### config.mk
export PLATFORM = ihp-sg13g2
export DESIGN_NAME = escape_tx
export DESIGN_NICKNAME = d
export VERILOG_FILES = /design/src/rtl/escape_pkg.sv /design/src/rtl/escape_bit_timer.sv /design/src/rtl/escape_tx.sv
export SDC_FILE = /design/constraint.sdc
export NUM_CORES = 1
export LEC_CHECK = 0
export BUFFER_PORTS_ARGS = -buffer_cell sg13g2_buf_2
export CAP_MARGIN = 20
export CORE_AREA = 20 20 83 86
export CTS_CLUSTER_DIAMETER = 40
export DETAILED_ROUTE_END_ITERATION = 7
export DIE_AREA = 0 0 103 106
export PLACE_DENSITY = 0.77
export SKIP_CTS_REPAIR_TIMING = 1
export SLEW_MARGIN = 30
export SYNTH_ARGS = -nofsm -noshare
export SYNTH_HDL_FRONTEND = slang
export SYNTH_SLANG_ARGS = --single-unit
### constraint.sdc
create_clock -name clk -period 2.3 [get_ports clk]
set_clock_uncertainty 0.2 [all_clocks]
set_input_delay 0.23 -clock clk [delete_from_list [all_inputs] [get_ports clk]]
set_output_delay 0.23 -clock clk [all_outputs]
set_load 0.01 [all_outputs]
### src/rtl/escape_pkg.sv
// Shared types and helpers for the escape_tx serial frame transmitter.
package escape_pkg;

  typedef enum logic [2:0] {IDLE, START, DATA, PARITY, STOP} tx_state_e;

  // Total clk cycles from the first start-bit cycle to the last stop-bit cycle.
  function automatic int frame_len(input int width, input int clks_per_bit,
                                   input int parity_en);
    return (2 + width + parity_en) * clks_per_bit;
  endfunction

endpackage

### src/rtl/escape_bit_timer.sv
// Phase counter that divides clk into serial bit periods; clear holds it at phase 0.
module escape_bit_timer #(
  parameter int CLKS_PER_BIT = 4
) (
  input  logic clk,
  input  logic reset,
  input  logic clear,
  output logic bit_tick,
  output logic mid_tick,
  output logic pre_tick
);

  localparam int PW = $clog2(CLKS_PER_BIT);
  localparam logic [PW-1:0] LAST_PH = PW'(CLKS_PER_BIT - 1);
  localparam logic [PW-1:0] MID_PH  = PW'(CLKS_PER_BIT / 2);
  localparam logic [PW-1:0] PRE_PH  = PW'(CLKS_PER_BIT - 2);

  logic [PW-1:0] phase_q, phase_d;

  assign bit_tick = (phase_q == LAST_PH);
  assign mid_tick = (phase_q == MID_PH);
  // Marks the cycle before bit_tick so the owner can register outputs for it.
  assign pre_tick = (phase_q == PRE_PH);

  always_comb begin
    phase_d = phase_q + 1'b1;
    if (clear || bit_tick) phase_d = '0;
  end

  always_ff @(posedge clk) begin
    if (reset) phase_q <= '0;
    else       phase_q <= phase_d;
  end

endmodule

### src/rtl/escape_tx.sv
// Serial frame transmitter: start bit, WIDTH data bits LSB first, optional even
// parity, stop bit; samples the leaf's returned flags mid-stop-bit.
module escape_tx
  import escape_pkg::*;
#(
  parameter int WIDTH        = 8,
  parameter int CLKS_PER_BIT = 4,
  parameter int PARITY_EN    = 1
) (
  input  logic             clk,
  input  logic             reset,
  input  logic             in_valid,
  output logic             in_ready,
  input  logic [WIDTH-1:0] in_data,
  output logic             ser_out,
  input  logic             ret_o10,
  input  logic             ret_o2,
  output logic             busy,
  output logic             stat_valid,
  output logic             stat_o10,
  output logic             stat_o2
);

  localparam int BW = $clog2(WIDTH + 1);
  localparam logic [BW-1:0] LAST_BIT = BW'(WIDTH - 1);
  // With two clks per bit the sample phase is the final stop cycle itself.
  localparam bit MID_IS_LAST = (CLKS_PER_BIT / 2 == CLKS_PER_BIT - 1);

  tx_state_e        state_q, state_d;
  logic [WIDTH-1:0] shreg_q, shreg_d;
  logic [BW-1:0]    bit_cnt_q, bit_cnt_d;
  logic             par_q, par_d;
  logic [1:0]       sample_q, sample_d;
  logic [1:0]       stat_q, stat_d;
  logic             stat_valid_q, stat_valid_d;
  logic             ser_out_q, ser_out_d;
  logic             in_ready_q, in_ready_d;
  logic             busy_q, busy_d;
  logic             bit_tick, mid_tick, pre_tick;

  escape_bit_timer #(.CLKS_PER_BIT(CLKS_PER_BIT)) u_timer (
    .clk      (clk),
    .reset    (reset),
    .clear    (state_q == IDLE),
    .bit_tick (bit_tick),
    .mid_tick (mid_tick),
    .pre_tick (pre_tick)
  );

  always_comb begin
    // NOTE: every variable gets a default first so no path leaves it unassigned (no latch).
    state_d      = state_q;
    shreg_d      = shreg_q;
    bit_cnt_d    = bit_cnt_q;
    par_d        = par_q;
    sample_d     = sample_q;
    stat_d       = stat_q;
    stat_valid_d = 1'b0;

    case (state_q)
      IDLE: begin
        if (in_valid && in_ready_q) begin
          shreg_d   = in_data;
          par_d     = ^in_data;
          bit_cnt_d = '0;
          state_d   = START;
        end
      end
      START: begin
        if (bit_tick) state_d = DATA;
      end
      DATA: begin
        if (bit_tick) begin
          shreg_d = shreg_q >> 1;
          if (bit_cnt_q == LAST_BIT) begin
            bit_cnt_d = '0;
            state_d   = (PARITY_EN != 0) ? PARITY : STOP;
          end else begin
            bit_cnt_d = bit_cnt_q + 1'b1;
          end
        end
      end
      PARITY: begin
        if (bit_tick) state_d = STOP;
      end
      STOP: begin
        if (mid_tick) sample_d = {ret_o10, ret_o2};
        // Status registers are loaded one cycle early so they appear with the last stop cycle.
        if (pre_tick) begin
          stat_valid_d = 1'b1;
          if (!MID_IS_LAST) stat_d = mid_tick ? {ret_o10, ret_o2} : sample_q;
        end
        if (bit_tick) begin
          state_d = IDLE;
          if (MID_IS_LAST) stat_d = {ret_o10, ret_o2};
        end
      end
      default: state_d = IDLE;
    endcase

    case (state_d)
      START:   ser_out_d = 1'b0;
      DATA:    ser_out_d = shreg_d[0];
      PARITY:  ser_out_d = par_d;
      default: ser_out_d = 1'b1;
    endcase
    in_ready_d = (state_d == IDLE);
    busy_d     = (state_d != IDLE);
  end

  always_ff @(posedge clk) begin
    // NOTE: sequential state uses <= so every flop samples pre-edge values.
    if (reset) begin
      state_q      <= IDLE;
      shreg_q      <= '0;
      bit_cnt_q    <= '0;
      par_q        <= 1'b0;
      sample_q     <= '0;
      stat_q       <= '0;
      stat_valid_q <= 1'b0;
      ser_out_q    <= 1'b1;
      in_ready_q   <= 1'b1;
      busy_q       <= 1'b0;
    end else begin
      state_q      <= state_d;
      shreg_q      <= shreg_d;
      bit_cnt_q    <= bit_cnt_d;
      par_q        <= par_d;
      sample_q     <= sample_d;
      stat_q       <= stat_d;
      stat_valid_q <= stat_valid_d;
      ser_out_q    <= ser_out_d;
      in_ready_q   <= in_ready_d;
      busy_q       <= busy_d;
    end
  end

  assign ser_out    = ser_out_q;
  assign in_ready   = in_ready_q;
  assign busy       = busy_q;
  assign stat_valid = stat_valid_q;
  // When sampling coincides with the pulse cycle, the live flags are forwarded.
  assign stat_o10   = (MID_IS_LAST && stat_valid_q) ? ret_o10 : stat_q[1];
  assign stat_o2    = (MID_IS_LAST && stat_valid_q) ? ret_o2  : stat_q[0];

endmodule
==> results of run 1 <==
-- tightest hold or removal path, stage by stage --
cell and delay [ns]:
buf_2 0.06, a22oi_1 0.07, nor2_1 0.04
-- metal layers --
layer	vias up	wire length, um	GRT usage	share of wire
Metal5	-	0	0	0
Metal4	0	35	0	0.011
Metal3	8	1328	0.06188	0.42
Metal2	364	1793	0.1228	0.57
Metal1	473	-	-	-
-- flip-flops by register name, summed over array words and instances (netlist names) --
name / cells
shreg_q: 8
bit_cnt_q: 4
state_q: 3
stat_q: 2
u_timer.phase_q: 2
busy: 1
in_ready: 1
par_q: 1
ser_out: 1
stat_valid: 1
-- logic make-up (layout without fill, tap and decap cells) --
family	count (synthesis)	after routing	share of synthesized area
simple gates	44	44	0.1955
xor+xnor	12	12	0.08415
flops	24	24	0.5680
compound gates	24	24	0.1182
other cells	1	24	0.003506
buf+inv	6	32	0.03068
-- power groups by stage --
| stage | logic [mW] | registers (mW) | clock network (mW) |
|---|---|---|---|
| 3_3_place_gp | 0.0657 | 0.600 | 0 |
| 4_1_cts | 0.0670 | 0.589 | 0.133 |
| 5_1_grt | 0.0789 | 0.589 | 0.147 |
| 6_report | 0.0704 | 0.590 | 0.125 |
| 3_5_place_dp | 0.0666 | 0.601 | 0 |
| 2_1_floorplan | 0.0501 | 0.600 | 0 |
-- layout make-up --
| type | count | share of cell area |
|---|---|---|
| clock buffers | 5 | 0.01836 |
| flip-flops and latches | 24 | 0.4758 |
| multi-input cells | 80 | 0.3333 |
| tie cells | 24 | 0.07048 |
| inverters | 2 | 0.004405 |
| repair buffers | 25 | 0.09765 |
-- layout by cell type (no fill, tap or decap), types with 2 or more instances in the layout --
cell type and instances:
xnor2_1 10, dfrbpq_1 24, tiehi 24, a21o_1 2, dlygate4sd3_1 3, nor2b_1 5, nand2_1 9, and2_1 3
a22oi_1 8, buf_1 4, nand2_2 2, nand3_1 3, xor2_1 2, nor2_1 9, nor3_1 4, inv_1 2
nand2b_1 2, buf_2 23, a21oi_1 12
-- through the flow --
step	worst slack, ns	hold slack [ns]	cell area, sq um	total power [mW]	cells
after floorplan	1.033	0.04874	2237	0.6500	134
after global placement	0.9003	0.05679	2377	0.6657	152
after detailed placement	0.8265	0.07091	2377	0.6673	152
after CTS	0.8080	-0.01696	2422	0.7892	157
after global routing	0.6754	0.01325	2471	0.8157	160
final	0.8139	0.03429	2471	0.7857	160
-- path summary, 6_finish.rpt --
| check | startpoint | slack, ns | cells past startpoint | endpoint |
|---|---|---|---|---|
| max | state_q[2]$_SDFF_PP0_ | 0.81 | 6 | ser_out$_SDFF_PP1_ |
| min | in_data[7] | 0.03 | 3 | shreg_q[7]$_SDFFE_PP0P_ |
| max reg2reg | state_q[2]$_SDFF_PP0_ | 0.81 | 6 | ser_out$_SDFF_PP1_ |
| min reg2reg | bit_cnt_q[3]$_SDFFE_PP0P_ | 0.09 | 2 | bit_cnt_q[3]$_SDFFE_PP0P_ |
==> qor.yml, run 1 <==
yosys:
  ys_ff_latch: 24
  syn_inst: 111
  yosysWarnings: 1
  synth_cell_types: 28
  synth_top_cell_by_area: "dfrbpq_1"
  synth_top_flop_cell: "dfrbpq_1"
  syn_avg_cell_area_sq_um: 18.65
  ys_top_cells_by_count: "24 x dfrbpq_1, 12 x a21oi_1, 10 x xnor2_1, 9 x nand2_1, 9 x nor2_1"
  synth.area.top_cells: "dfrbpq_1 57%, xnor2_1 7.0%, a21oi_1 5.3%"
  yosysSeqAreaShare: 0.5680
  synthMostInstantiatedCell: "dfrbpq_1"
  syn_area_sq_um: 2070
  synth_top_cell_area_share: 0.5680
drt:
  wirelength_um: 3157
  wl_per_cell_um: 19.73
  drc: 0
  vias: 845
  drt_iter0_markers: 43
  antenna_left: 0
  viasPerCell: 5.281
  drt-pass1-iter-count: 4
pwr:
  switching_power_mw: 0.1269
  switching_share: 0.1615
  power.share.sequential: 0.751
  p_int_mw: 0.6587
  cellPowerDensity_nw_per_um2: 317.9
  combPwrFrac: 0.090
  p_leak_nw: 91.19
  vdd_drop_max_mv: 3.124
  clkPwrFrac: 0.160
worst_setup_path:
  endpoint_kind: "flip-flop"
  path_class: "flip-flop to flip-flop"
  start_kind: "flip-flop"
  critPathSlowestCell: "dfrbpq_1"
  path_max_fanout: 8
  path_cells: "nor3_1, and3_1, buf_1, a22oi_1, nand4_1, a21o_1"
  cp.arrival_ns: 1.38
  slowest_delay_ns: 0.25
  cp_data_required_time_ns: 2.19
  cp_top_family: "simple AND/OR/NAND/NOR gates"
  cp_num_buf_inv: 1
die:
  start_util: 0.5486
  die_x_um: 103
  boundaryPins: 19
  die-height_um: 106
  fp-row-count: 16
  coreArea_sq_um: 3774
  num_tap_cells: 0
  fp.dieArea_sq_um: 10920
cells_and_area:
  nets: 175
  layout-drive-gt1-share: 0.1875
  utilization: 0.6548
  multi_input_area_sq_um: 823.7
  regArea_sq_um: 1176
  nFillCells: 196
  diodes: 0
  areaGrowthSynthToFinish_pct: 19.37
clock_tree:
  cts.clk_slew.worst_paths_ns: 0.07
  clockRootBuffer: "buf_2"
  cts_max_path_buffers: 2
  clk_latency_ns: 0.20
  cts_num_sinks: 24
  cts_buffers: 5
  cts_max_level: 2
  cts_tree: "built"
sta:
  hold_viol_final: 0
  drv_fanout: 0
  setup_tns_ns: 0
  finalCritPeriodShare: 0.6461
  rsz0062_at_grt: "false"
  worst_pin_slew_ns: 0.2598
  setup_violations: 0
  fmax_mhz: 672.9
  maxSlewHeadroom: 0.8964
  drv_slew: 0
  fin_crit_ns: 1.486
global_routing:
  gr-total-overflow: 0
  antenna_found_initial: 0
  grt_first_pass_wirelength_um: 5054
  track_usage: 0.04383
  grt_pass1_vias: 860
  grt_start_max_net_pins: 9
placement:
  port_buffers: 18
  place.gp.congestion: 0.4983
  dpl.hpwl_um: 2493
hold_path:
  hold_path_class: "input port to flip-flop"
status:
  status: "finished, final reports clean"
job:
  drv_cap: 0
Note: power is estimated with default switching activity, not from simulation.
==> run 2: changes to the inputs <==
==> constraint.sdc (replaced) <==
create_clock -name clk -period 1.4 [get_ports clk]
set_clock_uncertainty 0.2 [all_clocks]
set_input_delay 0.14 -clock clk [delete_from_list [all_inputs] [get_ports clk]]
set_output_delay 0.14 -clock clk [all_outputs]
set_load 0.01 [all_outputs]
==> run 2 against run 1 <==
Routed wire length rose by 8.0%; register-to-register slack worse by 0.72 ns; sequential share of layout area is 4.0 points lower; sequential power increased by 64%; global-route usage rose by 0.14 points; hold slack improved by 0.064 ns; critical path type is now input port to flip-flop; largest cell class unchanged.
==> qor.yml, run 2 (synthesis gave the netlist of run 1 again) <==
cells_and_area:
  nets: 195  # was 175
  regArea_sq_um: 1179  # was 1176 sq um
  diodes: 0  # unchanged
  areaGrowthSynthToFinish_pct: 30.59  # was 19.37%
  multi_input_area_sq_um: 832.8  # was 823.7 sq um
  layout_common_cells: "24 x tiehi, 24 x buf_2, 22 x dfrbpq_1"  # was 24 x dfrbpq_1, 24 x tiehi, 23 x buf_2
  layout-drive-gt1-share: 0.2000  # was 0.1875
  largest_reg_flops: 8  # unchanged
  largest_register: "shreg_q"  # unchanged
  utilization: 0.7163  # was 0.6548
  largest_registers: "shreg_q: 8 flops, bit_cnt_q: 4 flops, state_q: 3 flops"  # unchanged
  nFillCells: 166  # was 196
drt:
  drt-pass1-iter-count: 4  # unchanged
  wl_metal4_um: 67  # was 35 um
  viasPerCell: 5.283  # was 5.281
  wl_metal3_um: 1430  # was 1328 um
  highest_layer: "Metal4"  # unchanged
  drt-metal2-wl_um: 1911  # was 1793 um
  vias: 951  # was 845
  antenna_left: 0  # unchanged
  drc: 0  # unchanged
  wl_per_cell_um: 18.94  # was 19.73 um
  wirelength_um: 3409  # was 3157 um
  drt_iter0_markers: 38  # was 43
pwr:
  cellPowerDensity_nw_per_um2: 485.8  # was 317.9 nW/um^2
  vdd_drop_max_mv: 3.631  # was 3.124 mV
  finalPower_mw: 1.313  # was 0.7857 mW
  p_leak_nw: 82.79  # was 91.19 nW
worst_setup_path:
  timing.rr.end: "ser_out$_SDFF_PP1_"  # unchanged
  path_cells: "dlygate4sd3_1, buf_2, xnor2_1, xnor2_1, xnor2_1, a21oi_1, a21o_1, a21o_1"  # was nor3_1, and3_1, buf_1, a22oi_1, nand4_1, a21o_1
  crit_path_frequent_cell: "xnor2_1"
  path_max_fanout: 2  # was 8
  slowest_delay_ns: 0.36  # was 0.25 ns
  regToRegSetupSlack_ns: 0.09  # was 0.81 ns
  start_kind: "input port"  # was flip-flop
  cp.arrival_ns: 1.24  # was 1.38 ns
  r2r-start: "state_q[2]$_SDFF_PP0_"  # unchanged
  critPathSlowestCell: "dlygate4sd3_1"  # was dfrbpq_1
  cp_data_required_time_ns: 1.29  # was 2.19 ns
  path_class: "input port to flip-flop"  # was flip-flop to flip-flop
  cp_top_family: "buffers and inverters"  # was simple AND/OR/NAND/NOR gates
  r2r_cells: 6  # unchanged
  endpoint_kind: "flip-flop"  # unchanged
  setup.worst_path.start: "in_data[6]"  # was state_q[2]$_SDFF_PP0_
  cp_num_buf_inv: 2  # was 1
die:
  fp-row-count: 16  # unchanged
  boundaryPins: 19  # unchanged
  num_tap_cells: 0  # unchanged
  start_util: 0.5486  # unchanged
  die_x_um: 103  # unchanged
  coreArea_sq_um: 3774  # unchanged
  fp.dieArea_sq_um: 10920  # unchanged
  die-height_um: 106  # unchanged
placement:
  port_buffers: 18  # unchanged
  post-place-ws_ns: 0.05679  # was 0.8265 ns
  dpl.hpwl_um: 2590  # was 2493 um
  place.gp.congestion: 0.4913  # was 0.4983
sta:
  hold_ws_ns: 0.09848  # was 0.03429 ns
  setup_violations: 0  # unchanged
  fin_crit_ns: 1.348
  postLayoutSetupSlackWorst_ns: 0.05205  # was 0.8139 ns
  setup_tns_ns: 0  # unchanged
  hold_viol_final: 0  # unchanged
  drv_fanout: 0  # unchanged
  maxSlewHeadroom: 0.9145  # was 0.8964
  fmax_mhz: 741.9
  drv_slew: 0  # unchanged
  finalCritPeriodShare: 0.9628
  worst_pin_slew_ns: 0.2145  # was 0.2598 ns
global_routing:
  grt_pass1_vias: 909  # was 860
  track_usage: 0.04528  # was 0.04383
  grt_first_pass_wirelength_um: 5364  # was 5054 um
  antenna_found_initial: 0  # unchanged
  gr-total-overflow: 0  # unchanged
  grt_start_max_net_pins: 9  # unchanged
clock_tree:
  cts.clk_slew.worst_paths_ns: 0.06  # was 0.07 ns
  cts_tree: "built"  # unchanged
  cts_num_sinks: 24  # unchanged
  clockRootBuffer: "buf_2"  # unchanged
  clk_latency_ns: 0.20  # about the same
  cts_buffers: 5  # unchanged
  cts_max_level: 2  # unchanged
  cts_max_path_buffers: 2  # unchanged
hold_path:
  hp-start: "bit_cnt_q[3]$_SDFFE_PP0P_"  # was in_data[7]
  hold_path_class: "flip-flop to flip-flop"  # was input port to flip-flop
  hold_path_end: "bit_cnt_q[3]$_SDFFE_PP0P_"  # was shreg_q[7]$_SDFFE_PP0P_
  holdPathStages: 2  # was 3
job:
  drv_cap: 0  # unchanged
status:
  status: "finished, final reports clean"  # unchanged
==> run 2: cell count changes in the layout (fill, tap and decap cells not counted) <==
cell	delta
buf_1	+11
and3_1	-1
and2_2	+1
nor3_1	-1
dfrbpq_1	-2
dlygate4sd3_1	+8
and3_2	+1
buf_2	+1
dfrbpq_2	+2
nor3_2	+1
and2_1	-1
==> run 2: worst max path at each step <==
stage,slack (ns),endpoint,cells past startpoint
2_1_floorplan,0.13,ser_out$_SDFF_PP1_,6
3_3_place_gp,0.06,ser_out$_SDFF_PP1_,6
3_5_place_dp,0.06,shreg_q[7]$_SDFFE_PP0P_,6
4_1_cts,0.02,ser_out$_SDFF_PP1_,6
5_1_grt,-0.004,ser_out$_SDFF_PP1_,8
6_report,0.05,ser_out$_SDFF_PP1_,8
==> run 2: per-stage QoR <==
step,area (sq um),std cells
after detailed placement,2422,158
after floorplan,2237,134
after global routing,2703,180
final,2703,180
after global placement,2422,158
after CTS,2468,163
==> run 2: final cells by class <==
type | instances | area share
sequential | 24 | 0.4362
multi-input combinational | 80 | 0.3081
timing repair buffer | 45 | 0.1705
tie | 24 | 0.06443
clock buffer | 5 | 0.01678
inverter | 2 | 0.004027
==> run 2: worst min-delay path, stage by stage (launching register included) <==
cell and delay, ns:
dfrbpq_1 0.20, nand2_1 0.04, a21oi_1 0.04
==> run 2: per-layer routing <==
| metal | GRT usage | vias up |
|---|---|---|
| Metal4 | 0 | 0 |
| Metal5 | 0 | - |
| Metal3 | 0.06978 | 19 |
| Metal1 | - | 512 |
| Metal2 | 0.1186 | 420 |
==> run 2: report_power, final <==
part / switching (mW) / total [mW] / internal, mW
registers: 0.0123 / 0.970 / 0.957
clock network: 0.135 / 0.207 / 0.0716
logic: 0.0660 / 0.137 / 0.0711
==> run 3: changes to the inputs <==
--- a/config.mk
+++ b/config.mk
@@ -7,13 +7,14 @@
 export LEC_CHECK = 0
 export BUFFER_PORTS_ARGS = -buffer_cell sg13g2_buf_2
 export CAP_MARGIN = 20
-export CORE_AREA = 20 20 83 86
+export CORE_MARGIN = 20
+export CORE_UTILIZATION = 57
 export CTS_CLUSTER_DIAMETER = 40
 export DETAILED_ROUTE_END_ITERATION = 7
-export DIE_AREA = 0 0 103 106
-export PLACE_DENSITY = 0.77
+export PLACE_DENSITY = 0.81
 export SKIP_CTS_REPAIR_TIMING = 1
 export SLEW_MARGIN = 30
 export SYNTH_ARGS = -nofsm -noshare
 export SYNTH_HDL_FRONTEND = slang
+export SYNTH_HIERARCHICAL = 1
 export SYNTH_SLANG_ARGS = --single-unit
==> run 3 against run 2 <==
Design area increased by 8.8%; first-iteration DRC count is 120% higher; routed wire length rose by 20%; critical path depth decreased by 1; critical endpoint unchanged; largest power group unchanged.
==> qor.yml, run 3 <==
hold_path:
  hold_path_class: "input port to flip-flop"  # was flip-flop to flip-flop
sta:
  fin_crit_ns: 1.333  # was 1.348 ns
  setup_violations: 0  # unchanged
  hold_viol_final: 0  # unchanged
  hold_ws_ns: 0.06748  # was 0.09848 ns
  finalCritPeriodShare: 0.9520  # was 0.9628
  fmax_mhz: 750.3  # was 741.9 MHz
  drv_slew: 0  # unchanged
  maxSlewHeadroom: 0.9024  # was 0.9145
  rsz0062_at_grt: "false"
  drv_fanout: 0  # unchanged
  worst_pin_slew_ns: 0.2448  # was 0.2145 ns
  setup_tns_ns: 0  # unchanged
yosys:
  synth_top_cell_by_area: "dfrbpq_1"  # unchanged
  syn_area_sq_um: 2377  # was 2070 sq um
  syn_inst: 136  # was 111
  synth_top_flop_cell: "dfrbpq_1"  # unchanged
  synth.area.top_cells: "dfrbpq_1 54%, a21oi_1 6.5%, xnor2_1 5.5%"  # was dfrbpq_1 57%, xnor2_1 7.0%, a21oi_1 5.3%
  ys_ff_latch: 26  # was 24
  synth_top_cell_area_share: 0.5359  # was 0.5680
  yosysSeqAreaShare: 0.5359  # was 0.5680
  syn_avg_cell_area_sq_um: 17.48  # was 18.65 sq um
  synth_cell_types: 25  # was 28
  ys_top_cells_by_count: "26 x dfrbpq_1, 17 x a21oi_1, 14 x nor2_1, 12 x nand2_1, 9 x xnor2_1"  # was 24 x dfrbpq_1, 12 x a21oi_1, 10 x xnor2_1, 9 x nand2_1, 9 x nor2_1
  yosysWarnings: 4  # was 1
  synthMostInstantiatedCell: "dfrbpq_1"  # unchanged
worst_setup_path:
  endpoint_kind: "flip-flop"  # unchanged
  crit_path_frequent_cell: "and2_2"  # was xnor2_1
  cp.arrival_ns: 1.22  # was 1.24 ns
  critPathSlowestCell: "dfrbpq_2"  # was dlygate4sd3_1
  path_cells: "and2_2, and2_2, a22oi_1, a221oi_1, nand2_1, a21oi_2, o21ai_1"  # was dlygate4sd3_1, buf_2, xnor2_1, xnor2_1, xnor2_1, a21oi_1, a21o_1, a21o_1
  cp_num_buf_inv: 0  # was 2
  slowest_delay_ns: 0.21  # was 0.36 ns
  path_class: "flip-flop to flip-flop"  # was input port to flip-flop
  start_kind: "flip-flop"  # was input port
  cp_top_family: "compound AO/OA/AOI/OAI gates"  # was buffers and inverters
  path_max_fanout: 5  # was 2
  cp_data_required_time_ns: 1.29  # about the same
die:
  fp.dieArea_sq_um: 10940  # was 10920 sq um
  die-height_um: 104.6  # was 106 um
  start_util: 0.6110  # was 0.5486
  die_x_um: 104.6  # was 103 um
  boundaryPins: 19  # unchanged
  fp-row-count: 16  # unchanged
  coreArea_sq_um: 3890  # was 3774 sq um
  num_tap_cells: 0  # unchanged
global_routing:
  grt_first_pass_wirelength_um: 6206  # was 5364 um
  grt_pass1_vias: 1046  # was 909
  track_usage: 0.05268  # was 0.04528
  gr-total-overflow: 0  # unchanged
  grt_start_max_net_pins: 9  # unchanged
  antenna_found_initial: 0  # unchanged
placement:
  dpl.hpwl_um: 2959  # was 2590 um
  placed_cell_area_sq_um: 2680  # was 2422 sq um
  port_buffers: 18  # unchanged
  place.gp.congestion: 0.4935  # was 0.4913
cells_and_area:
  layout_common_cells: "26 x tiehi, 24 x dfrbpq_1, 23 x buf_2"  # was 24 x tiehi, 24 x buf_2, 22 x dfrbpq_1
  layout-drive-gt1-share: 0.1493  # was 0.2000
  nets: 214  # was 195
  largest_register: "shreg_q"  # unchanged
  nFillCells: 179  # was 166
  layout_commonest_cell: "tiehi"
  largest_reg_flops: 8  # unchanged
  regArea_sq_um: 1277  # was 1179 sq um
  areaGrowthSynthToFinish_pct: 23.74  # was 30.59%
  largest_registers: "shreg_q: 8 flops, bit_cnt_q: 4 flops, state_q: 3 flops"  # unchanged
  multi_input_area_sq_um: 987.0  # was 832.8 sq um
  diodes: 0  # unchanged
  finalInstanceArea_sq_um: 2941  # was 2703 sq um
  utilization: 0.7561  # was 0.7163
clock_tree:
  cts_buffers: 5  # unchanged
  cts_num_sinks: 26  # was 24
  clockRootBuffer: "buf_2"  # unchanged
  cts_max_path_buffers: 2  # unchanged
  cts.clk_slew.worst_paths_ns: 0.07  # was 0.06 ns
  clk_latency_ns: 0.21  # was 0.20 ns
  cts_tree: "built"  # unchanged
  cts_max_level: 2  # unchanged
pwr:
  p_leak_nw: 73.46  # was 82.79 nW
  cellPowerDensity_nw_per_um2: 481.7  # was 485.8 nW/um^2
  vdd_drop_max_mv: 14.51  # was 3.631 mV
  finalPower_mw: 1.417  # was 1.313 mW
job:
  drv_cap: 0  # unchanged
drt:
  wl_per_cell_um: 20.33  # was 18.94 um
  wirelength_um: 4086  # was 3409 um
  vias: 1094  # was 951
  drc: 0  # unchanged
  antenna_left: 0  # unchanged
  drt-pass1-iter-count: 4  # unchanged
  viasPerCell: 5.443  # was 5.283
  drt_iter0_markers: 83  # was 38
status:
  status: "finished, final reports clean"  # unchanged
[run 3: through the flow]
| stage | worst slack, ns | std cells |
|---|---|---|
| final | 0.06726 | 201 |
| after detailed placement | 0.08889 | 180 |
| after CTS | 0.04986 | 187 |
| after floorplan | 0.1186 | 160 |
| after global placement | 0.1384 | 180 |
| after global routing | 0.008533 | 201 |
[run 3: cell families (layout without fill, tap and decap cells)]
| group | count (synthesis) | in the layout | synth area share |
|---|---|---|---|
| AOI/OAI and AO/OA | 30 | 30 | 0.1228 |
| buffers and inverters | 9 | 50 | 0.04657 |
| and+or+nand+nor | 56 | 56 | 0.2061 |
| other | 2 | 26 | 0.006108 |
| muxes | 2 | 2 | 0.01527 |
| DFF | 26 | 26 | 0.5359 |
| xor gates and xnor gates | 11 | 11 | 0.06718 |
[run 3: power by group]
part | internal (mW) | switching (mW) | total, mW
Clock | 0.0761 | 0.146 | 0.222
Combinational | 0.0680 | 0.0815 | 0.150
Sequential | 1.03 | 0.0116 | 1.05
[run 3: path summary, 6_finish.rpt]
check,start,to,slack [ns],cells after the start
worst max register to register,u_timer/phase_q[1]$_SDFF_PP0_,ser_out$_SDFF_PP1_,0.07,7
worst min-delay path,in_data[0],shreg_q[0]$_SDFF_PP0_,0.07,4
worst min register to register,bit_cnt_q[3]$_SDFFE_PP0P_,bit_cnt_q[3]$_SDFFE_PP0P_,0.09,2
worst max-delay path,u_timer/phase_q[1]$_SDFF_PP0_,ser_out$_SDFF_PP1_,0.07,7
[run 3: layout make-up]
class | count | share of cell area
clock inverter | 2 | 0.003701
multi-input combinational | 99 | 0.3356
tie | 26 | 0.06416
clock buffer | 5 | 0.01542
timing repair buffer | 41 | 0.1431
inverter | 2 | 0.003701
sequential | 26 | 0.4343
[run 3: tightest hold or removal path, stage by stage]
cell and delay [ns]:
buf_2 0.06, a221oi_1 0.09, buf_1 0.07, nor2_1 0.05
[run 3: per-layer routing]
| layer | wire (um) | vias up | global-route usage |
|---|---|---|---|
| Metal1 | - | 580 | - |
| Metal2 | 2271 | 460 | 0.1386 |
| Metal3 | 1556 | 54 | 0.08004 |
| Metal4 | 257 | 0 | 0 |
| Metal5 | 0 | - | 0 |
